==> src/rtl/csr_pkg.sv <==
// rtl/csr_pkg.sv - shared constants, encodings and helpers for the machine/supervisor CSR unit
package csr_pkg;

  // CSR addresses
  localparam logic [11:0] CSR_SSTATUS  = 12'h100;
  localparam logic [11:0] CSR_STVEC    = 12'h105;
  localparam logic [11:0] CSR_SSCRATCH = 12'h140;
  localparam logic [11:0] CSR_SEPC     = 12'h141;
  localparam logic [11:0] CSR_SCAUSE   = 12'h142;
  localparam logic [11:0] CSR_STVAL    = 12'h143;
  localparam logic [11:0] CSR_MSTATUS  = 12'h300;
  localparam logic [11:0] CSR_MISA     = 12'h301;
  localparam logic [11:0] CSR_MTVEC    = 12'h305;
  localparam logic [11:0] CSR_MSCRATCH = 12'h340;
  localparam logic [11:0] CSR_MEPC     = 12'h341;
  localparam logic [11:0] CSR_MCAUSE   = 12'h342;
  localparam logic [11:0] CSR_MTVAL    = 12'h343;
  localparam logic [11:0] CSR_MCYCLE   = 12'hB00;
  localparam logic [11:0] CSR_MINSTRET = 12'hB02;
  localparam logic [11:0] CSR_MCYCLEH  = 12'hB80;
  localparam logic [11:0] CSR_MINSTRETH= 12'hB82;
  localparam logic [11:0] CSR_MHARTID  = 12'hF14;

  // mcause codes
  localparam logic [3:0] CAUSE_ILLEGAL_INSN = 4'd2;
  localparam logic [3:0] CAUSE_BREAKPOINT   = 4'd3;
  localparam logic [3:0] CAUSE_ECALL_U      = 4'd8;
  localparam logic [3:0] CAUSE_ECALL_S      = 4'd9;
  localparam logic [3:0] CAUSE_ECALL_M      = 4'd11;

  // privilege encodings
  localparam logic [1:0] PRIV_U = 2'b00;
  localparam logic [1:0] PRIV_S = 2'b01;
  localparam logic [1:0] PRIV_M = 2'b11;

  typedef enum logic [1:0] {
    CSR_OP_NONE = 2'b00,
    CSR_OP_RW   = 2'b01,
    CSR_OP_RS   = 2'b10,
    CSR_OP_RSVD = 2'b11
  } csr_op_e;

  typedef enum logic [1:0] {
    RET_NONE = 2'b00,
    RET_MRET = 2'b01,
    RET_SRET = 2'b10,
    RET_RSVD = 2'b11
  } priv_ret_e;

  // mstatus bit positions
  localparam int MSTATUS_SIE    = 1;
  localparam int MSTATUS_MIE    = 3;
  localparam int MSTATUS_SPIE   = 5;
  localparam int MSTATUS_MPIE   = 7;
  localparam int MSTATUS_SPP    = 8;
  localparam int MSTATUS_MPP_LO = 11;
  localparam int MSTATUS_MPP_HI = 12;

  localparam logic [31:0] MSTATUS_MASK = 32'h0000_19AA;
  localparam logic [31:0] SSTATUS_MASK = 32'h0000_0122;
  localparam logic [31:0] MISA_VALUE   = 32'h4014_0100;

  // Drop unimplemented bits and map the reserved MPP encoding 10 onto U
  function automatic logic [31:0] mstatus_legalize(input logic [31:0] value);
    logic [31:0] v;
    v = value & MSTATUS_MASK;
    if (v[MSTATUS_MPP_HI:MSTATUS_MPP_LO] == 2'b10) v[MSTATUS_MPP_HI:MSTATUS_MPP_LO] = PRIV_U;
    return v;
  endfunction

endpackage

==> src/rtl/csr_counter64.sv <==
// rtl/csr_counter64.sv - 64-bit free-running counter with per-half software writes
module csr_counter64 (
  input  logic        clk,
  input  logic        rst,
  input  logic        inc,
  input  logic        wr_lo,
  input  logic        wr_hi,
  input  logic [31:0] wdata,
  output logic [63:0] count
);

  // A write to either half suppresses the increment for the whole counter
  always_ff @(posedge clk or posedge rst) begin
    if (rst) begin
      count <= 64'd0;
    end else if (wr_lo) begin
      count[31:0] <= wdata;
    end else if (wr_hi) begin
      count[63:32] <= wdata;
    end else if (inc) begin
      count <= count + 64'd1;
    end
  end

endmodule

==> src/rtl/csr_unit.sv <==
// rtl/csr_unit.sv - machine/supervisor CSR file and privilege controller at EX/MEM
module csr_unit
  import csr_pkg::*;
#(
  parameter int          XLEN      = 32,
  parameter logic [31:0] MTVEC_RST = 32'h0000_0000,
  parameter logic [31:0] HART_ID   = 32'd0
) (
  input  logic            clk,
  input  logic            rst,
  input  logic            valid,
  input  logic [1:0]      csr_op,
  input  logic [11:0]     csr_addr,
  input  logic [XLEN-1:0] csr_wdata,
  input  logic [1:0]      priv_ret,
  input  logic [XLEN-1:0] pc,
  input  logic            exc_valid,
  input  logic [3:0]      exc_cause,
  input  logic [XLEN-1:0] exc_tval,
  input  logic            retire,
  output logic [XLEN-1:0] csr_rdata,
  output logic            csr_illegal,
  output logic            redirect_valid,
  output logic [XLEN-1:0] redirect_pc,
  output logic [1:0]      priv_mode
);

  csr_op_e   op;
  priv_ret_e ret;
  assign op  = csr_op_e'(csr_op);
  assign ret = priv_ret_e'(priv_ret);

  logic [31:0] mstatus, mtvec, mscratch, mepc, mcause, mtval;
  logic [31:0] stvec, sscratch, sepc, scause, stval;
  logic [63:0] mcycle, minstret;

  logic        implemented;
  logic        csr_access;
  logic        access_bad;
  logic        ret_bad;
  logic        live;
  logic        take_trap, take_mret, take_sret, take_write;
  logic [31:0] wval;
  logic [31:0] trap_cause;
  logic [31:0] trap_tval;
  logic        cyc_wr_lo, cyc_wr_hi, ins_wr_lo, ins_wr_hi;

  // Read mux: old value of the addressed CSR, zero for unimplemented addresses
  always_comb begin
    implemented = 1'b1;
    csr_rdata   = 32'd0;
    case (csr_addr)
      CSR_MSTATUS:   csr_rdata = mstatus;
      CSR_MISA:      csr_rdata = MISA_VALUE;
      CSR_MTVEC:     csr_rdata = mtvec;
      CSR_MSCRATCH:  csr_rdata = mscratch;
      CSR_MEPC:      csr_rdata = mepc;
      CSR_MCAUSE:    csr_rdata = mcause;
      CSR_MTVAL:     csr_rdata = mtval;
      CSR_SSTATUS:   csr_rdata = mstatus & SSTATUS_MASK;
      CSR_STVEC:     csr_rdata = stvec;
      CSR_SSCRATCH:  csr_rdata = sscratch;
      CSR_SEPC:      csr_rdata = sepc;
      CSR_SCAUSE:    csr_rdata = scause;
      CSR_STVAL:     csr_rdata = stval;
      CSR_MCYCLE:    csr_rdata = mcycle[31:0];
      CSR_MCYCLEH:   csr_rdata = mcycle[63:32];
      CSR_MINSTRET:  csr_rdata = minstret[31:0];
      CSR_MINSTRETH: csr_rdata = minstret[63:32];
      CSR_MHARTID:   csr_rdata = HART_ID;
      default:       implemented = 1'b0;
    endcase
  end

  // Legality and event selection; a pending redirect blocks every event
  always_comb begin
    csr_access  = (op == CSR_OP_RW) || (op == CSR_OP_RS);
    access_bad  = csr_access && (!implemented || (csr_addr[9:8] > priv_mode) ||
                                 ((op == CSR_OP_RW) && (csr_addr[11:10] == 2'b11)));
    ret_bad     = ((ret == RET_MRET) && (priv_mode != PRIV_M)) ||
                  ((ret == RET_SRET) && (priv_mode == PRIV_U));
    csr_illegal = valid && (access_bad || ret_bad);
    live        = valid && !redirect_valid;
    take_trap   = live && (exc_valid || csr_illegal);
    take_mret   = live && !take_trap && (ret == RET_MRET);
    take_sret   = live && !take_trap && (ret == RET_SRET);
    take_write  = live && !take_trap && (ret != RET_MRET) && (ret != RET_SRET) &&
                  csr_access && (csr_addr[11:10] != 2'b11);
    wval        = (op == CSR_OP_RW) ? csr_wdata : (csr_rdata | csr_wdata);
    trap_cause  = {28'd0, exc_valid ? exc_cause : CAUSE_ILLEGAL_INSN};
    trap_tval   = exc_valid ? exc_tval : 32'd0;
  end

  assign cyc_wr_lo = take_write && (csr_addr == CSR_MCYCLE);
  assign cyc_wr_hi = take_write && (csr_addr == CSR_MCYCLEH);
  assign ins_wr_lo = take_write && (csr_addr == CSR_MINSTRET);
  assign ins_wr_hi = take_write && (csr_addr == CSR_MINSTRETH);

  csr_counter64 u_mcycle (
    .clk   (clk),
    .rst   (rst),
    .inc   (1'b1),
    .wr_lo (cyc_wr_lo),
    .wr_hi (cyc_wr_hi),
    .wdata (wval),
    .count (mcycle)
  );

  csr_counter64 u_minstret (
    .clk   (clk),
    .rst   (rst),
    .inc   (retire),
    .wr_lo (ins_wr_lo),
    .wr_hi (ins_wr_hi),
    .wdata (wval),
    .count (minstret)
  );

  // Apply the single selected event and launch the one-cycle redirect pulse
  always_ff @(posedge clk or posedge rst) begin
    if (rst) begin
      priv_mode      <= PRIV_M;
      mstatus        <= 32'd0;
      mtvec          <= MTVEC_RST & ~32'h3;
      mscratch       <= 32'd0;
      mepc           <= 32'd0;
      mcause         <= 32'd0;
      mtval          <= 32'd0;
      stvec          <= 32'd0;
      sscratch       <= 32'd0;
      sepc           <= 32'd0;
      scause         <= 32'd0;
      stval          <= 32'd0;
      redirect_valid <= 1'b0;
      redirect_pc    <= 32'd0;
    end else begin
      redirect_valid <= 1'b0;
      if (take_trap) begin
        mepc                                  <= pc & ~32'h3;
        mcause                                <= trap_cause;
        mtval                                 <= trap_tval;
        mstatus[MSTATUS_MPIE]                 <= mstatus[MSTATUS_MIE];
        mstatus[MSTATUS_MIE]                  <= 1'b0;
        mstatus[MSTATUS_MPP_HI:MSTATUS_MPP_LO] <= priv_mode;
        priv_mode                             <= PRIV_M;
        redirect_valid                        <= 1'b1;
        redirect_pc                           <= mtvec & ~32'h3;
      end else if (take_mret) begin
        priv_mode                             <= mstatus[MSTATUS_MPP_HI:MSTATUS_MPP_LO];
        mstatus[MSTATUS_MIE]                  <= mstatus[MSTATUS_MPIE];
        mstatus[MSTATUS_MPIE]                 <= 1'b1;
        mstatus[MSTATUS_MPP_HI:MSTATUS_MPP_LO] <= PRIV_U;
        redirect_valid                        <= 1'b1;
        redirect_pc                           <= mepc;
      end else if (take_sret) begin
        priv_mode             <= {1'b0, mstatus[MSTATUS_SPP]};
        mstatus[MSTATUS_SIE]  <= mstatus[MSTATUS_SPIE];
        mstatus[MSTATUS_SPIE] <= 1'b1;
        mstatus[MSTATUS_SPP]  <= 1'b0;
        redirect_valid        <= 1'b1;
        redirect_pc           <= sepc;
      end else if (take_write) begin
        case (csr_addr)
          CSR_MSTATUS:  mstatus  <= mstatus_legalize(wval);
          CSR_SSTATUS:  mstatus  <= mstatus_legalize((mstatus & ~SSTATUS_MASK) |
                                                     (wval & SSTATUS_MASK));
          CSR_MTVEC:    mtvec    <= wval;
          CSR_MSCRATCH: mscratch <= wval;
          CSR_MEPC:     mepc     <= wval & ~32'h3;
          CSR_MCAUSE:   mcause   <= wval;
          CSR_MTVAL:    mtval    <= wval;
          CSR_STVEC:    stvec    <= wval;
          CSR_SSCRATCH: sscratch <= wval;
          CSR_SEPC:     sepc     <= wval & ~32'h3;
          CSR_SCAUSE:   scause   <= wval;
          CSR_STVAL:    stval    <= wval;
          default:      ;
        endcase
      end
    end
  end

endmodule

==> config.mk <==
export PLATFORM = asap7
export DESIGN_NAME = csr_unit
export DESIGN_NICKNAME = d
export VERILOG_FILES = /design/src/rtl/csr_pkg.sv /design/src/rtl/csr_counter64.sv /design/src/rtl/csr_unit.sv
export SDC_FILE = /design/constraint.sdc
export NUM_CORES = 1
export LEC_CHECK = 0
export BUFFER_PORTS_ARGS = -buffer_cell BUFx2_ASAP7_75t_R
export CAP_MARGIN = 20
export CELL_PAD_IN_SITES_DETAIL_PLACEMENT = 1
export CELL_PAD_IN_SITES_GLOBAL_PLACEMENT = 1
export CORE_MARGIN = 2.5
export CORE_UTILIZATION = 30
export CORNER = BC
export CTS_CLUSTER_SIZE = 25
export DETAILED_ROUTE_END_ITERATION = 16
export HOLD_SLACK_MARGIN = 6.0
export PLACE_DENSITY = 0.58
export REMOVE_ABC_BUFFERS = 1
export SKIP_LAST_GASP = 1
export SYNTH_ARGS = -nofsm -noshare
export SYNTH_HDL_FRONTEND = slang
export SYNTH_SLANG_ARGS = --single-unit
export TNS_END_PERCENT = 10
==> constraint.sdc <==
# times in ps, capacitances in fF
create_clock -name clk -period 1476 [get_ports clk]
set_clock_uncertainty 20 [all_clocks]
set_input_delay 295.2 -clock clk [delete_from_list [all_inputs] [get_ports clk]]
set_output_delay 295.2 -clock clk [all_outputs]
set_load 2 [all_outputs]
==> asap7_excerpts/config.mk <==
# Excerpt of asap7/config.mk
# A value set with ?= is a default, which the design's own settings replace.
export DONT_USE_CELLS          = *x1p*_ASAP7* *xp*_ASAP7*
export DONT_USE_CELLS          += SDF* ICG*
export IO_PLACER_H             ?= M4
export IO_PLACER_V             ?= M5
export MIN_ROUTING_LAYER       ?= M2
export MIN_CLK_ROUTING_LAYER   ?= M4
export MAX_ROUTING_LAYER       ?= M7
==> asap7_excerpts/tech.lef <==
# Excerpt of asap7/lef/asap7_tech_1x_201209.lef
LAYER M2
  TYPE ROUTING ;
  DIRECTION HORIZONTAL ;
  WIDTH 0.018 ;
  PITCH 0.045 0.036 ;
END M2
LAYER M3
  TYPE ROUTING ;
  DIRECTION VERTICAL ;
  PITCH 0.036 ;
  WIDTH 0.018 ;
END M3
LAYER M4
  TYPE ROUTING ;
  DIRECTION HORIZONTAL ;
  PITCH 0.048 ;
  WIDTH 0.024 ;
END M4
LAYER M5
  TYPE ROUTING ;
  DIRECTION VERTICAL ;
  PITCH 0.048 ;
  WIDTH 0.024 ;
END M5
LAYER M6
  TYPE ROUTING ;
  DIRECTION HORIZONTAL ;
  PITCH 0.064 ;
  WIDTH 0.032 ;
END M6
LAYER M7
  TYPE ROUTING ;
  DIRECTION VERTICAL ;
  PITCH 0.064 ;
  WIDTH 0.032 ;
  TYPE ROUTING ;
  DIRECTION VERTICAL ;
END M7
# Excerpt of asap7/lef/asap7sc7p5t_28_R_1x_220121a.lef
SITE asap7sc7p5t
  CLASS CORE ;
  SIZE 0.054 BY 0.270 ;
END asap7sc7p5t
==> asap7_excerpts/setRC.tcl <==
# Excerpt of asap7/setRC.tcl
# kohm/um and fF/um, for estimates until the routed wires are extracted.
set_layer_rc -layer M2 -resistance 4.62311E-02 -capacitance 1.84542E-01
set_layer_rc -layer M3 -resistance 3.63251E-02 -capacitance 1.53955E-01
set_layer_rc -layer M4 -resistance 2.03083E-02 -capacitance 1.89434E-01
set_layer_rc -layer M5 -resistance 1.93005E-02 -capacitance 1.71593E-01
set_layer_rc -layer M6 -resistance 1.18619E-02 -capacitance 1.76146E-01
set_layer_rc -layer M7 -resistance 1.25311E-02 -capacitance 1.47030E-01
set_wire_rc -signal -resistance 3.23151E-02 -capacitance 1.73323E-01
set_wire_rc -clock -resistance 5.13971E-02 -capacitance 1.44549E-01
==> asap7_excerpts/cells.lib <==
/* Excerpt of the cell library that the flow read, with its values unchanged. Cells: for some kinds
   of gate, the type with the most total area after synthesis of the first run. Some cells of the
   worst setup path after synthesis of the first run are included. Delay tables are given for some
   arcs of that path. All files have the units and conditions of the first. Everything else is left
   out. */
/* asap7/lib/NLDM/asap7sc7p5t_OA_RVT_FF_nldm_211120.lib.gz */
library (asap7sc7p5t_OA_RVT_FF_nldm_211120) {
  delay_model : table_lookup;
  capacitive_load_unit (1,ff);
  leakage_power_unit : "1pW";
  time_unit : "1ps";
  voltage_unit : "1V";
  input_threshold_pct_fall : 50;
  input_threshold_pct_rise : 50;
  nom_temperature : 0;
  nom_voltage : 0.77;
  output_threshold_pct_fall : 50;
  output_threshold_pct_rise : 50;
  slew_lower_threshold_pct_fall : 10;
  slew_lower_threshold_pct_rise : 10;
  slew_upper_threshold_pct_fall : 90;
  slew_upper_threshold_pct_rise : 90;
  operating_conditions (PVT_0P77V_0C) {
    process : 1;
    temperature : 0;
    voltage : 0.77;
  }
  cell (OA21x2_ASAP7_75t_R) {
    area : 0.10206;
    leakage_power () {
      value : 118.393;
    }
    pin (Y) {
      direction : output;
      function : "(A1 * B) + (A2 * B)";
    }
    pin (A1) {
      direction : input;
      capacitance : 0.618357;
    }
    pin (A2) {
      direction : input;
      capacitance : 0.64849;
    }
    pin (B) {
      direction : input;
      capacitance : 0.636321;
    }
  }
}
/* asap7/lib/NLDM/asap7sc7p5t_SIMPLE_RVT_FF_nldm_211120.lib.gz */
library (asap7sc7p5t_SIMPLE_RVT_FF_nldm_250407) {
  lu_table_template (delay_template_7x7) {
    variable_1 : input_net_transition;
    variable_2 : total_output_net_capacitance;
  }
  cell (AND4x1_ASAP7_75t_R) {
    area : 0.10206;
    pin (Y) {
      direction : output;
      function : "(A * B * C * D)";
      timing () {
        related_pin : "C";
        timing_sense : positive_unate;
        timing_type : combinational;
        cell_fall (delay_template_7x7) {
          index_1 ("5, 10, 20, 40, 80, 160, 320");
          index_2 ("0.72, 1.44, 2.88, 5.76, 11.52, 23.04, 46.08");
          values ( \
            "11.5467, 13.4994, 17.0254, 23.7901, 37.1451, 63.7872, 117.007", \
            "13.2282, 15.187, 18.7223, 25.4877, 38.8496, 65.4955, 118.718", \
            "16.1292, 18.114, 21.6733, 28.4533, 41.8214, 68.4542, 121.647", \
            "20.1537, 22.2116, 25.8396, 32.6803, 46.0816, 72.7236, 125.953", \
            "25.5857, 27.7904, 31.5001, 38.3532, 51.7649, 78.452, 131.662", \
            "32.793, 35.2449, 39.1874, 46.1142, 59.4887, 86.1596, 139.462", \
            "42.475, 45.3423, 49.6971, 56.8679, 70.3069, 97.0774, 150.309" \
          );
        }
      }
    }
    pin (A) {
      direction : input;
      capacitance : 0.65759;
    }
    pin (B) {
      direction : input;
      capacitance : 0.613859;
    }
    pin (C) {
      direction : input;
      capacitance : 0.612111;
    }
    pin (D) {
      direction : input;
      capacitance : 0.630056;
    }
  }
  cell (NAND2x1_ASAP7_75t_R) {
    area : 0.08748;
    cell_leakage_power : 73.0228;
    leakage_power () {
      value : 73.0228;
    }
    pin (Y) {
      direction : output;
      function : "(!A) + (!B)";
    }
    pin (A) {
      direction : input;
      capacitance : 1.07898;
    }
    pin (B) {
      direction : input;
      capacitance : 1.08055;
    }
  }
  cell (OR4x1_ASAP7_75t_R) {
    area : 0.10206;
    pin (Y) {
      direction : output;
      function : "(A) + (B) + (C) + (D)";
      timing () {
        related_pin : "C";
        timing_sense : positive_unate;
        timing_type : combinational;
        cell_fall (delay_template_7x7) {
          index_1 ("5, 10, 20, 40, 80, 160, 320");
          index_2 ("0.72, 1.44, 2.88, 5.76, 11.52, 23.04, 46.08");
          values ( \
            "25.011, 27.8934, 32.5978, 40.5182, 54.6336, 81.568, 134.871", \
            "25.9044, 28.7735, 33.4832, 41.4054, 55.5268, 82.4623, 135.765", \
            "27.6714, 30.5369, 35.2469, 43.1719, 57.2928, 84.2386, 137.544", \
            "30.6466, 33.6204, 38.3894, 46.3987, 60.5524, 87.5018, 140.802", \
            "35.292, 38.3431, 43.2666, 51.441, 65.8672, 92.9728, 146.29", \
            "43.4682, 46.7068, 51.8352, 60.2463, 74.8031, 102.075, 155.58", \
            "58.0273, 61.5575, 67.1063, 75.9418, 90.8791, 118.162, 171.656" \
          );
        }
      }
    }
    pin (A) {
      direction : input;
      capacitance : 0.65693;
    }
    pin (B) {
      direction : input;
      capacitance : 0.613645;
    }
    pin (C) {
      direction : input;
      capacitance : 0.612334;
    }
    pin (D) {
      direction : input;
      capacitance : 0.630443;
    }
  }
}
/* asap7/lib/NLDM/asap7sc7p5t_SEQ_RVT_FF_nldm_220123.lib */
library (asap7sc7p5t_SEQ_RVT_FF_nldm_220123) {
  cell (DFFASRHQNx1_ASAP7_75t_R) {
    area : 0.37908;
    leakage_power () {
      value : 190.671;
    }
    pin (QN) {
      direction : output;
      function : "IQN";
    }
    pin (CLK) {
      direction : input;
      capacitance : 0.503152;
    }
    pin (D) {
      direction : input;
      capacitance : 0.623429;
    }
    pin (RESETN) {
      direction : input;
      capacitance : 0.802909;
    }
    pin (SETN) {
      direction : input;
      capacitance : 1.16446;
    }
    ff (IQN,IQNN) {
      clear : "!SETN";
      clocked_on : "CLK";
      next_state : "!D";
      preset : "!RESETN";
    }
  }
}
=== Word-level counts from Yosys, hierarchy flattened ===
Index checks and enable logic that the tools add are counted.
Widths: inputs -> output; s select.

* Logic and storage cells: 171
* Bits in registers: 513
* Bits of input ports: 121
* Output and inout port bits: 68

* Mux-type cells: 52
* Bitwise gates (word level): 6
* Reduce and logical (&&, ||, !) cells: 56
* Magnitude comparators: 1
* Equal/unequal tests: 34
* Add/sub/neg operators: 2

{| class="wikitable"
|+ Operators with widths
! kind !! count
|-
| $mux 32 || 26
|-
| $pmux 32 s17 || 1
|-
| $add 64x1->64 const B || 2
|-
| $eq 12x10->1 const B || 7
|-
| $eq 12x9->1 const B || 6
|-
| $mux 64 || 1
|-
| $pmux 32 s2 || 1
|-
| $eq 12x12->1 const B || 5
|-
| $reduce_and 5->1 || 8
|-
| $or 32x32->32 || 1
|-
| $logic_and 1x1->1 || 18
|-
| $mux 2 || 9
|-
| $reduce_or 18->1 || 1
|-
| $reduce_and 4->1 || 4
|-
| $reduce_bool 2->1 || 8
|-
| $ne 2x2->1 const B || 7
|-
| $mux 13 || 1
|-
| $or 13x9->13 || 1
|-
| $mux 1 || 11
|-
| $eq 2x2->1 const B || 5
|-
| $reduce_bool 3->1 || 3
|-
| $mux 4 || 2
|-
| $logic_or 1x1->1 || 6
|-
| $eq 2x1->1 const B || 2
|-
| other kinds (9) || 15
|}

=== Logic depth before layout (Yosys ltp) ===
Gate-level depths: netlist of the first run.

* Word-level depth: 21
* Depth in mapped cells: 14
* Mapped depth without buffers: 10

=== Modules after synthesis ===
A second synthesis of the first run with hierarchy kept.

* Cells, all modules: 3135
* Area total of the unflattened synthesis: 440.170 um^2

{| class="wikitable"
|+ Modules (own cells, without submodules)
! module !! area an instance (um^2) !! cells each !! times used !! sequential area each (um^2)
|-
| csr_unit || 313.353 || 2155 || 1 || 134.952
|-
| csr_counter64 || 63.408 || 490 || 2 || 24.261
|}

=== Worst setup path before layout of the first run ===
Ideal clock, no wire load.

* Kind: input to output
* From: input csr_addr[10]
* To: output csr_rdata[2]
* Buffers on the path: 3
* Stages: 9
* Setup slack: 665.4 ps
* Data required time: 1160.8 ps
* Arrival: 495.4 ps
* Path through: OR2x2 BUFx2 OR4x1 BUFx3 BUFx2 OA33x2 OA211x2 AND4x1 INVx1

* Cells in the longest elaborated chain, start to end: 2
* Elaborated cells on any way between the ends: 18
* Those cells by class: 17 x eq/ne; 1 x mux

{| class="wikitable"
|+ Ends and longest elaborated chain
! what !! RTL line !! RTL
|-
| start, declared || csr_unit.sv:13 || <nowiki>input logic [11:0] csr_addr,</nowiki>
|-
| $eq 12x12->1, or another cell as far along || csr_unit.sv:52 || <nowiki>case (csr_addr)</nowiki>
|-
| $pmux 32 s17 (*) || csr_unit.sv:52 ||
|-
| end, declared || csr_unit.sv:21 || <nowiki>output logic [XLEN-1:0] csr_rdata,</nowiki>
|}

Mark *: on every way between the ends. The rest lies on a longest branch, timed or not.

=== Worst setup path after layout of the first run ===
* From: input csr_addr[4]
* To: output csr_rdata[15]

The elaborated chain is that of the path after synthesis.

=== The excerpt's cells in the synthesized netlist of the first run ===
{| class="wikitable"
|+ Cells by type
! cell !! count !! total area (um^2)
|-
| DFFASRHQNx1 || 484 || 183.475
|-
| OA21x2 || 345 || 35.211
|-
| NAND2x1 || 331 || 28.956
|-
| OR4x1 || 94 || 9.594
|-
| AND4x1 || 40 || 4.082
|-
| types not in the excerpt (37) || 1733 || 166.299
|-
| all cells || 3027 || 427.617
|}

=== Cell delays on the worst setup path before layout of the first run ===
Ideal clock, no wire load.

* Kind: input to output
* Input arrival: 295.2 ps

{| class="wikitable"
|+ Arc by arc
! cell !! timing arc !! transitions !! input slew (ps) !! fanout !! load (fF) !! cell delay (ps)
|-
| OR2x2 || A to Y || fall to fall || 0.0 || 5 || 2.92 || 17.9
|-
| BUFx2 || A to Y || fall to fall || 11.7 || 10 || 5.91 || 21.7
|-
| OR4x1 || C to Y || fall to fall || 17.7 || 4 || 2.52 || 33.7
|-
| BUFx3 || A to Y || fall to fall || 19.2 || 10 || 6.36 || 21.4
|-
| BUFx2 || A to Y || fall to fall || 13.9 || 10 || 6.16 || 22.7
|-
| OA33x2 || A3 to Y || fall to fall || 18.3 || 1 || 0.44 || 29.6
|-
| OA211x2 || C to Y || fall to fall || 9.4 || 1 || 0.60 || 26.8
|-
| AND4x1 || C to Y || fall to fall || 9.1 || 2 || 1.76 || 15.7
|-
| INVx1 || A to Y || fall to rise || 11.2 || 1 || 2.00 || 10.6
|}

* Arrival: 495.4 ps
* Data required time: 1160.8 ps
* Setup slack: 665.4 ps

==> impl_summary.log, run 1 <==
[metrics] NumNets Final: 3,592
[metrics] FP Rows: 139
[metrics] clock tree from TritonCTS: done
[metrics] post-route ant nets: 0
[metrics] detailed router's first-iteration violation count: 1,175
[metrics] worst flop-to-flop path endpoint: sepc[6]
[metrics] synthesized cell area: about 430 um^2
[metrics] number of resized instances in the post-cts repair step: 0
[metrics] remaining global-route overflow: 0
[metrics] half-perimeter wire length of the detailed placement result: 11.0 mm
[metrics] critical path data arrival time: 732 ps
[metrics] post-route insts no fill: 3,840
[metrics] Sw Pwr: 0.342 mW
[metrics] proportion of power drawn by combinational gates: between 15 and 20%
[metrics] TritonCTS sink count: 484
[metrics] Placed Cells incl. Taps: 3,789
[metrics] shortest period the worst path allows: 1047 ps
[metrics] cts hold-fix bufs: 0
[metrics] pin count of the biggest net entering global routing: 106
[metrics] library cell contributing the largest single delay on the critical path: OR3x1
[metrics] cell type group with the largest total delay on the critical path: simple AND/OR/NAND/NOR gates
[metrics] Post-Place Setup Slack: about 470 ps
[metrics] quantity of I/O buffers inserted on ports: 184
[metrics] max-slew headroom at the worst pin: 23.5%
[metrics] switch share: 31.8%
[metrics] Clock Pin Slew Worst Setup and Hold Paths: 14 ps
[metrics] syn_area_per_cell: 0.141 um^2
[metrics] Seq pwr share: 45.1%
[metrics] Diodes inserted: 0
[metrics] Worst-Margin Slew: 245 ps
[metrics] library cell appearing most often on the critical path: BUFx2
[metrics] proportion of synthesized chip area in sequential cells: roughly 43%
[metrics] critical path data required time: 1161 ps
[metrics] Final Hold Violating Endpoints: 0
[metrics] final slew viol count: 0
[metrics] Die Span X: 42.8 um
[metrics] Core Region: 1410 um^2
[metrics] share of cells above drive strength 1: a little under a third
[metrics] DR vias/cell: 9.34
[metrics] number of global-route vias before repair: between 20k and 30k
[metrics] number of storage elements in the synthesis netlist: between 400 and 500
[metrics] count of cell types in the netlist: 42
[metrics] Largest regs: u_mcycle.count x64, u_minstret.count x64
[metrics] layout overhead on the synthesized area: 9.15%
[metrics] cell-internal power: 0.733 mW
[metrics] R2R cell count: 10
[metrics] detailed-route wire length: 16.8 mm
[metrics] period utilization: 71.0%
[metrics] area enclosed by the die boundary: 1830 um^2
[metrics] detailed-route wire length per cell: between 4 and 5 um
[metrics] Hold Path Class: flop to flop
[metrics] Top Ports: 189
[metrics] number of buffers on the longest clock path: 3
[metrics] series of cell instances along the critical path: BUFx2 -> OR2x2 -> OR4x2 -> BUFx6f -> OR3x1 -> OA222x2 -> AND4x1 -> INVx1 -> BUFx2
[metrics] Die Y-Extent: 42.8 um
[metrics] Initial Util: between 30% and 40%
[metrics] max capacitance violation total: 0
[metrics] global-route wire length before repair: 22.6 mm
[metrics] worst-case vdd ir drop: around 1.4 mV
[metrics] setup repair after global routing missed its margin: false
[metrics] Critical Path Stages: 9
[metrics] commonest non-fill, non-tap cells in the layout: DFFASRHQNx1 (484), TIEHIx1 (484), OA21x2 (345)
[metrics] GR Util All Layers: around a tenth
[metrics] RePlAce Congestion: between 0.5 and 0.6
[metrics] Final setup viols: 0
[metrics] CTS Root Buffer Type: BUFx8
[metrics] post-synthesis cell count: a little over 3k
[metrics] worst setup path end: csr_rdata[15]
[metrics] clock latency of the later-clocked register in the worst-skew pair: about 85 ps
[metrics] Setup crit start kind: input port
[metrics] Clock Power Share: between 30% and 40%
[metrics] Crit Path Max Fanout: 59
[metrics] count of fill cells added during filler insertion: 7,859
[metrics] type of the worst setup path: input port to primary output
[metrics] Post CTS Setup Buffer Count: 0
[metrics] Final WS setup: approximately 430 ps
[metrics] total power: 1.08 mW
[metrics] CP Buf/Inv Count: 4
[metrics] Max Clk Rate: 955 MHz
[metrics] total iterations of the first detailed-routing run: 6
[metrics] RR Startpoint: priv_mode[0]
[metrics] Worst Setup SP: csr_addr[4]
[metrics] DRC errors left: 0
[metrics] result of the run: completed
[metrics] worst setup slack for register-to-register paths: 930 ps
[metrics] delay of the slowest cell on the worst path: 102 ps
[metrics] number of H-tree levels: 1
[metrics] count of yosys warnings during synthesis: 1
[metrics] CP endpoint kind: primary output
[metrics] CTS buffer count: 28
[metrics] ratio of total power to cell area: ~2300 nW/um^2
[metrics] leakage dissipation: approximately 270 nW
[metrics] Via Count: about 36k
## layer usage
metal  wire (um)  GRT usage [%]  vias up
M1             -              -    11453
M2          6590           25.2    21635
M3          7780           20.1     2605
M4          2100           4.01      183
M5           324           1.32        0
M6             0              0        0
M7             0              0        -
## layout make-up
type / instances / area, um^2 / area share (%)
clock buffers: 40 / 10.8 / 2.31
well taps: 348 / 10.1 / 2.17
multi-input cells: 2031 / 213 / 45.7
inverters: 216 / 9.51 / 2.04
flip-flops and latches: 484 / 183 / 39.3
repair buffers: 224 / 17.2 / 3.69
tie cells: 486 / 21.3 / 4.55
clock inverters: 11 / 1.25 / 0.269
## power by group through the flow
stage          logic [mW]  clock network [mW]  registers [mW]
2_1_floorplan       0.134                   0           0.508
3_3_place_gp        0.179                   0           0.495
3_5_place_dp        0.180                   0           0.495
4_1_cts             0.181               0.411           0.485
5_1_grt             0.190               0.425           0.487
6_report            0.182               0.409           0.486
## worst reg2reg max path: stages, from the launching register on
cell,delay (ps)
DFFASRHQNx1,54
AND2x2,24
MAJx2,21
AO21x1,19
NOR3x1,13
AOI22x1,36
BUFx3,49
OR3x2,133
BUFx3,38
NAND2x1,105
OA21x2,20
## how the worst min path moves through the flow
stage / slack, ps / to / cells past startpoint / startpoint
floorplan: 17 / redirect_pc[10] / 1 / redirect_pc[10]
finish: 19 / redirect_pc[14] / 1 / redirect_pc[14]
detailed placement: 19 / redirect_pc[22] / 1 / redirect_pc[22]
global route: 20 / redirect_pc[11] / 1 / redirect_pc[11]
CTS: 19 / redirect_pc[11] / 1 / redirect_pc[11]
global placement: 18 / redirect_pc[29] / 1 / redirect_pc[29]
## synth_stat cells (all sizes together)
cell type,number,area (um^2)
DFFASRHQN,484,183
OA21,345,35.2
NAND2,331,29.0
BUF,294,21.7
AO21,218,19.1
INV,216,9.48
OR3,175,15.3
OA211,114,13.3
OR4,94,9.59
AND2,69,6.04
AO221,66,9.62
OR2,65,5.69
OA33,62,9.04
AND3,59,5.16
NOR2,51,4.46
AOI22,48,7.00
OAI21,45,5.25
OA22,43,6.27
AND4,40,4.08
OA222,38,6.65
AO32,34,3.97
AOI21,31,3.62
AO22,24,3.16
OR5,22,2.57
AND5,16,1.87
NOR3,8,1.28
NAND3,7,1.12
XNOR2,6,0.962
AOI211,5,0.875
AO211,4,0.933
XOR2,4,0.642
OAI22,3,0.437
AO222,1,0.175
AOI221,1,0.204
MAJ,1,0.131
OA221,1,0.233
TIEHI,1,0.0437
TIELO,1,0.0437
## through the flow
stage	setup TNS [ps]	hold slack (ps)	utilization, %	area, um^2
after floorplan	-173	17.2	-	427
after global placement	0	18.4	32.1	455
after detailed placement	0	18.7	32.1	455
after CTS	0	18.9	33.0	467
after global routing	0	20.3	33.0	467
final	0	18.5	33.0	467
## kinds of logic after synthesis
kind of cell             share of synthesized area (%)
AO/OA/AOI/OAI                                     29.2
AND/OR/NAND/NOR                                   20.1
buffers and inverters                             7.29
flip-flops                                        42.9
XOR/XNOR                                         0.375
other                                           0.0205
adder cells (fa/ha/maj)                         0.0307
No activity file was read; power rests on OpenSTA's default activity.
==> run 2, diff against run 1 <==
Settings changed: ABC_AREA set to 1.
Clock period 1476 ps to 935 ps, I/O delays scaled along.
==> run 2 against run 1 <==
Net effect:
- the flow now finishes with violations (slew limit)
- sequential power rose by 74%
- routed wire length rose by 6.5%
- flip-flop and latch count did not move
- non-clock buffer count rose by 54
- area after synthesis rose by 15%
- largest power group unchanged
==> impl_summary.log, run 2 <==
[metrics] footprint of the multi-input gates: 272 um^2 (+27%)
[metrics] NumNets Final: 4,531 (+26%)
[metrics] final slew viol count: 21 (+21)
[metrics] detailed router's first-iteration violation count: 644 (-45%)
[metrics] leading post-synthesis cells by cell area: DFFASRHQNx1 (37%), NOR2x1 (12%), NAND2x1 (7.7%), OAI21x1 (7.1%), AO21x1 (5.0%)
[metrics] most frequent standard cell in the layout excluding fill and tap cells: NOR2x1
[metrics] FP Rows: 149 (+7.2%)
[metrics] remaining global-route overflow: 0 (unchanged)
[metrics] setup repair after global routing missed its margin: false
[metrics] post-synthesis cell count: 3,816 (+26%)
[metrics] Diodes inserted: 0 (unchanged)
[metrics] total power: 2.01 mW (+87%)
[metrics] Final Hold Violating Endpoints: 0 (unchanged)
[metrics] CTS Root Buffer Type: BUFx8
[metrics] Hold Path Class: flop to flop
[metrics] CP Buf/Inv Count: 3 (-1)
[metrics] Largest regs: u_mcycle.count x64, u_minstret.count x64
[metrics] cell type group with the largest total delay on the critical path: simple AND/OR/NAND/NOR gates
[metrics] ratio of total power to cell area: 3700 nW/um^2 (+61%)
[metrics] post-route insts no fill: 4,800 (+25%)
[metrics] share of cells above drive strength 1: 15.1% (-15 points)
[metrics] worst-case vdd ir drop: 2.48 mV (+76%)
[metrics] critical path data required time: 728 ps (-433 ps)
[metrics] half-perimeter wire length of the detailed placement result: 13.1 mm (+19%)
[metrics] area enclosed by the die boundary: 2070 um^2 (+13%)
[metrics] Via Count: 38.4k (+7.0%)
[metrics] delay of the slowest cell on the worst path: 75 ps (-27 ps)
[metrics] Placed Cells incl. Taps: 4,750 (+25%)
[metrics] number of buffers on the longest clock path: 3 (unchanged)
[metrics] clock tree from TritonCTS: done
[metrics] TritonCTS sink count: 484 (unchanged)
[metrics] proportion of synthesized flip-flops having asynchronous set or reset: 100% (unchanged)
[metrics] Synth top area share: 37.3% (-5.6 points)
[metrics] worst hold margin: 20.9 ps (+2.36 ps)
[metrics] pin count of the biggest net entering global routing: 108 (+1.9%)
[metrics] Setup crit start kind: input port
[metrics] post-route ant nets: 0 (unchanged)
[metrics] RePlAce Congestion: 0.623 (+5.4%)
[metrics] DR vias/cell: 8.00 (-14%)
[metrics] Max Clk Rate: 1260 MHz
[metrics] Synth area leader: DFFASRHQNx1
[metrics] detailed-route wire length: 17.9 mm (+6.5%)
[metrics] series of cell instances along the critical path: BUFx2 -> NOR2x1 -> NAND2x2 -> NOR2x1 -> NAND2x2 -> INVx1 -> NAND2x1 -> OAI21x1 -> OR5x1 -> OR5x1 -> BUFx2
[metrics] CP endpoint kind: primary output
[metrics] syn_area_per_cell: 0.129 um^2 (-8.7%)
[metrics] count of cell types in the netlist: 41 (-2.4%)
[metrics] detailed-route wire length per cell: 3.72 um (-15%)
[metrics] number of H-tree levels: 1 (unchanged)
[metrics] synthesized cell area: 492 um^2 (+15%)
[metrics] quantity of I/O buffers inserted on ports: 184 (unchanged)
[metrics] shortest period the worst path allows: around 800 ps
[metrics] primary flip-flop cell chosen by synthesis mapping: DFFASRHQNx1
[metrics] number of storage elements in the synthesis netlist: 484 (unchanged)
[metrics] layout overhead on the synthesized area: 10.5%
[metrics] type of the worst setup path: input port to primary output
[metrics] Initial Util: 30.2% (about the same)
[metrics] Reg area: 183 um^2 (unchanged)
[metrics] count leader, synth: NOR2x1
[metrics] Die Y-Extent: 45.5 um (+6.4%)
[metrics] number of resized instances in the post-cts repair step: 0 (unchanged)
[metrics] leakage dissipation: 309 nW (+16%)
[metrics] count of yosys warnings during synthesis: 1 (unchanged)
[metrics] result of the run: complete, but fails checks
[metrics] Clock Pin Slew Worst Setup and Hold Paths: 14 ps (about the same)
[metrics] number of global-route vias before repair: 33.0k (+12%)
[metrics] global-route wire length before repair: 24.3 mm (+8.0%)
[metrics] max capacitance violation total: 0 (unchanged)
[metrics] DRC errors left: 0 (unchanged)
[metrics] total iterations of the first detailed-routing run: 4 (-2)
[metrics] clock latency of the later-clocked register in the worst-skew pair: 85 ps (about the same)
[metrics] cts hold-fix bufs: 0 (unchanged)
[metrics] max-slew headroom at the worst pin: -2.53% (-26 points)
[metrics] Core Region: 1630 um^2 (+15%)
[metrics] Top Ports: 189 (unchanged)
[metrics] Worst-Margin Slew: 328 ps (+83.4 ps)
[metrics] Post CTS Setup Buffer Count: 0 (unchanged)
[metrics] proportion of synthesized chip area in sequential cells: 37.3% (-5.6 points)
[metrics] Die Span X: 45.5 um (+6.4%)
[metrics] Crit Path Max Fanout: 16 (-73%)
[metrics] critical path data arrival time: 584 ps (-148 ps)
[metrics] GR Util All Layers: 10.0% (-0.37 points)
[metrics] violated checks: slew limit
[metrics] top cells by instance count after synthesis: NOR2x1 (686), INVx1 (494), DFFASRHQNx1 (484)
[metrics] CTS buffer count: 30 (+7.1%)
[metrics] Final setup viols: 0 (unchanged)
[metrics] commonest non-fill, non-tap cells in the layout: NOR2x1 (684), INVx1 (492), DFFASRHQNx1 (484), TIEHIx1 (484), NAND2x1 (431)
[metrics] library cell contributing the largest single delay on the critical path: INVx1
[metrics] period utilization: 84.6%
[metrics] count of fill cells added during filler insertion: 9,493 (+21%)
run 2: cell type report:
cell class / instances / share of cell area (%)
Tie cell: 486 / 3.91
Tap cell: 373 / 2.00
Clock buffer: 41 / 1.93
Clock inverter: 8 / 0.172
Timing Repair Buffer: 278 / 4.26
Inverter: 499 / 4.04
Multi-Input combinational cell: 2631 / 49.9
Sequential cell: 484 / 33.7
run 2: worst paths after layout:
check | startpoint | endpoint | slack, ps | depth (start not counted)
max | csr_addr[10] | csr_rdata[21] | 144 | 11
min | u_mcycle.count[12] | u_mcycle.count[12] | 21 | 1
max reg2reg | priv_mode[0] | u_minstret.count[51] | 444 | 13
min reg2reg | u_mcycle.count[12] | u_mcycle.count[12] | 21 | 1
max in group asynchronous | rst | priv_mode[1] | 610 | 3
min in group asynchronous | rst | scause[26] | 105 | 2
run 2: per-stage QoR:
step | utilization (%) | instance area, um^2 | setup TNS (ps) | setup WS (ps)
floorplan | - | 498 | -110095 | -519
global placement | 32.7 | 532 | 0 | 154
detailed placement | 32.7 | 532 | 0 | 151
CTS | 33.4 | 543 | 0 | 151
global route | 33.4 | 544 | 0 | 134
finish | 33.4 | 544 | 0 | 144
run 2: power by group:
part	switching, mW	internal, mW
clock network	0.310	0.321
logic	0.351	0.186
registers	0.0670	0.778
run 2: metal layers:
metal | wire length, um | global-route usage [%] | vias to the layer above
M1 | - | - | 13040
M2 | 7450 | 24.7 | 23063
M3 | 8470 | 20.1 | 2109
M4 | 1570 | 2.46 | 188
M5 | 393 | 1.44 | 0
M6 | 0 | 0 | 0
M7 | 0 | 0 | -
run 2: cell families (layout without fill, tap and decap cells):
family          after synthesis  count (layout)  synth area share, %
other cells                   2             486               0.0178
xor+xnor                    105             105                 3.42
fa+ha+maj                     1               1               0.0267
buf+inv                     699             826                 7.60
simple gates               1513            1513                 28.7
compound gates             1012            1012                 23.0
flops                       484             484                 37.3
==> run 3, diff against run 2 <==
Settings changed: PLACE_DENSITY 0.58 to 0.56.
Clock period 935 ps to 740 ps, I/O delays scaled along.
==> run 3 against run 2 <==
Net effect:
- count of clock-buffer cells in the layout is 8 higher
- flip-flop and latch count stayed put
- total power is 30% higher
- worst hold slack improved by 0.084 ps
- first-iteration DRC count grew 3.3%
- highest routed layer unchanged
- critical endpoint is now csr_rdata[0]
- the flow still finishes with violations (slew limit)
- global-route usage up 0.25 points
==> impl_summary.log, run 3 (synthesis gave the netlist of run 2 again) <==
[metrics] Die Span X: 45.5 um (unchanged)
[metrics] share of cells above drive strength 1: 16.3% (+1.2 points)
[metrics] global-route wire length before repair: 24.8 mm (+2.0%)
[metrics] Crit Path Max Fanout: 12 (-4)
[metrics] Initial Util: 30.2% (unchanged)
[metrics] Hold Path Class: flop to flop
[metrics] Max Clk Rate: 1570 MHz
[metrics] Diodes inserted: 0 (unchanged)
[metrics] CP endpoint kind: primary output
[metrics] clock tree from TritonCTS: done
[metrics] layout overhead on the synthesized area: 11.9%
[metrics] Top Ports: 189 (unchanged)
[metrics] pin count of the biggest net entering global routing: 91 (-16%)
[metrics] detailed-route wire length per cell: 3.77 um (+1.2%)
[metrics] setup repair after global routing missed its margin: false
[metrics] footprint of the multi-input gates: 272 um^2 (unchanged)
[metrics] Final setup viols: 0 (unchanged)
[metrics] Clock Pin Slew Worst Setup and Hold Paths: 14 ps (about the same)
[metrics] number of H-tree levels: 1 (unchanged)
[metrics] remaining global-route overflow: 0 (unchanged)
[metrics] cts hold-fix bufs: 0 (unchanged)
[metrics] detailed-route wire length: 18.3 mm (+2.6%)
[metrics] final slew viol count: 16 (-24%)
[metrics] number of global-route vias before repair: 33.2k (+0.44%)
[metrics] M4 usage in global routing: 2.84% (+0.38 points)
[metrics] Setup crit start kind: input port
[metrics] worst flop-to-flop path endpoint: u_mcycle.count[60]
[metrics] ratio of total power to cell area: 4760 nW/um^2 (+29%)
[metrics] Hold Path End: u_mcycle.count[12]
[metrics] GR M3 Demand/Resource: 20.4% (+0.31 points)
[metrics] half-perimeter wire length of the detailed placement result: 13.8 mm (+4.9%)
[metrics] clock latency of the later-clocked register in the worst-skew pair: 86 ps (+2 ps)
[metrics] highest-utilization routing layer at the global route stage: M2
[metrics] count of fill cells added during filler insertion: 9,490 (-0.032%)
[metrics] Reg area: 183 um^2 (unchanged)
[metrics] series of cell instances along the critical path: BUFx2 -> NOR2x1 -> NAND2x2 -> NOR2x1 -> NAND2x1 -> INVx1 -> AO32x1 -> AO221x1 -> OR5x1 -> BUFx2
[metrics] Final Hold Violating Endpoints: 0 (unchanged)
[metrics] Worst-Margin Slew: 331 ps (+2.56 ps)
[metrics] quantity of I/O buffers inserted on ports: 184 (unchanged)
[metrics] shortest period the worst path allows: 636 ps
[metrics] violated checks: slew limit
[metrics] post-route ant nets: 0 (unchanged)
[metrics] max-slew headroom at the worst pin: -3.33% (-0.80 points)
[metrics] period utilization: 85.9%
[metrics] library cell contributing the largest single delay on the critical path: NOR2x1
[metrics] worst-case vdd ir drop: 1.88 mV (-24%)
[metrics] number of resized instances in the post-cts repair step: 0 (unchanged)
[metrics] worst setup slack for register-to-register paths: 276 ps (-168 ps)
[metrics] commonest non-fill, non-tap cells in the layout: NOR2x1 (684), INVx1 (492), DFFASRHQNx1 (484), TIEHIx1 (484), NAND2x1 (431)
[metrics] CTS buffer count: 30 (unchanged)
[metrics] TritonCTS sink count: 484 (unchanged)
[metrics] total negative setup slack: 0 ps (unchanged)
[metrics] NumNets Final: 4,587 (+1.2%)
[metrics] type of the worst setup path: input port to primary output
[metrics] DRC errors left: 0 (unchanged)
[metrics] max capacitance violation total: 0 (unchanged)
[metrics] most frequent standard cell in the layout excluding fill and tap cells: NOR2x1
[metrics] DR vias/cell: 7.92 (-1.1%)
[metrics] R2R cell count: 12 (-1)
[metrics] grt M2 use: 25.4% (+0.76 points)
[metrics] GR Util All Layers: 10.3% (+0.25 points)
[metrics] total power: 2.62 mW (+30%)
[metrics] result of the run: complete, but fails checks
[metrics] RePlAce Congestion: 0.614 (-1.4%)
[metrics] RR Startpoint: u_mcycle.count[1]
[metrics] leakage dissipation: 319 nW (+3.1%)
[metrics] critical path data arrival time: 468 ps (-116 ps)
[metrics] count of cells along the worst hold path: 1 (unchanged)
[metrics] Largest regs: u_mcycle.count x64, u_minstret.count x64
[metrics] area enclosed by the die boundary: 2070 um^2 (unchanged)
[metrics] detailed router's first-iteration violation count: 665 (+3.3%)
[metrics] Placed Cells incl. Taps: 4,807 (+1.2%)
[metrics] Core Region: 1630 um^2 (unchanged)
[metrics] Die Y-Extent: 45.5 um (unchanged)
[metrics] worst min-delay path startpoint: u_mcycle.count[12]
[metrics] Post CTS Setup Buffer Count: 0 (unchanged)
[metrics] total iterations of the first detailed-routing run: 4 (unchanged)
[metrics] post-route insts no fill: 4,862 (+1.3%)
[metrics] number of buffers on the longest clock path: 3 (unchanged)
[metrics] critical path data required time: 572 ps (-156 ps)
[metrics] Worst Setup SP: csr_addr[10]
[metrics] CTS Root Buffer Type: BUFx8
[metrics] Via Count: 38.5k (+0.23%)
[metrics] delay of the slowest cell on the worst path: 51 ps (-24 ps)
[metrics] FP Rows: 149 (unchanged)
[metrics] worst hold margin: 21.0 ps (+0.0841 ps)
## run 3: cell types whose count changed in the layout (fill, tap and decap cells not counted)
cell          change
BUFx12            +4
BUFx12f           -1
BUFx2             -3
BUFx3            +41
BUFx6f           +16
BUFx8             +7
CKINVDCx6p67      -1
INVx3             -1
INVx4             -2
INVx5             +2
## run 3: worst max path at each step
stage | endpoint | slack [ps] | depth (start not counted)
floorplan | priv_mode[0] | -675 | 1
global placement | mtvec[4] | 96 | 15
detailed placement | mtvec[4] | 90 | 15
CTS | csr_rdata[6] | 109 | 10
global route | csr_rdata[15] | 100 | 12
finish | csr_rdata[0] | 104 | 10
## run 3: report_power, final
part           switching, mW  leakage, nW  internal [mW]  total [mW]
sequential            0.0852         58.4          0.983        1.07
combinational          0.449          248          0.238       0.687
clock                  0.392         12.6          0.477       0.869
## run 3: layout make-up
cell class              count  share of cell area [%]
clock buffers              49                    2.26
clock inverters             6                  0.0979
inverters                 499                    3.99
multi-input cells        2631                    49.3
flip-flops and latches    484                    33.3
well taps                 373                    1.97
tie cells                 486                    3.86
repair buffers            334                    5.23
## run 3: per-stage QoR
step | util (%) | area (um^2) | setup WS [ps]
floorplan | - | 498 | -675
global placement | 33.0 | 538 | 96.3
detailed placement | 33.1 | 538 | 90.1
CTS | 33.9 | 551 | 109
global route | 33.9 | 551 | 100
finish | 33.9 | 551 | 104
## run 3: worst max-delay path: cells and delay by family
kind / cells / cell delay [ps]
and+or+nand+nor: 5 / 147
AOI/OAI and AO/OA: 2 / 73
buffers and inverters: 3 / 84
## run 3: routing by layer
metal / wire length, um / part of all wire [%]
M7: 0 / 0
M6: 0 / 0
M5: 360 / 2.0
M4: 1570 / 8.6
M3: 8600 / 47
M2: 7800 / 43
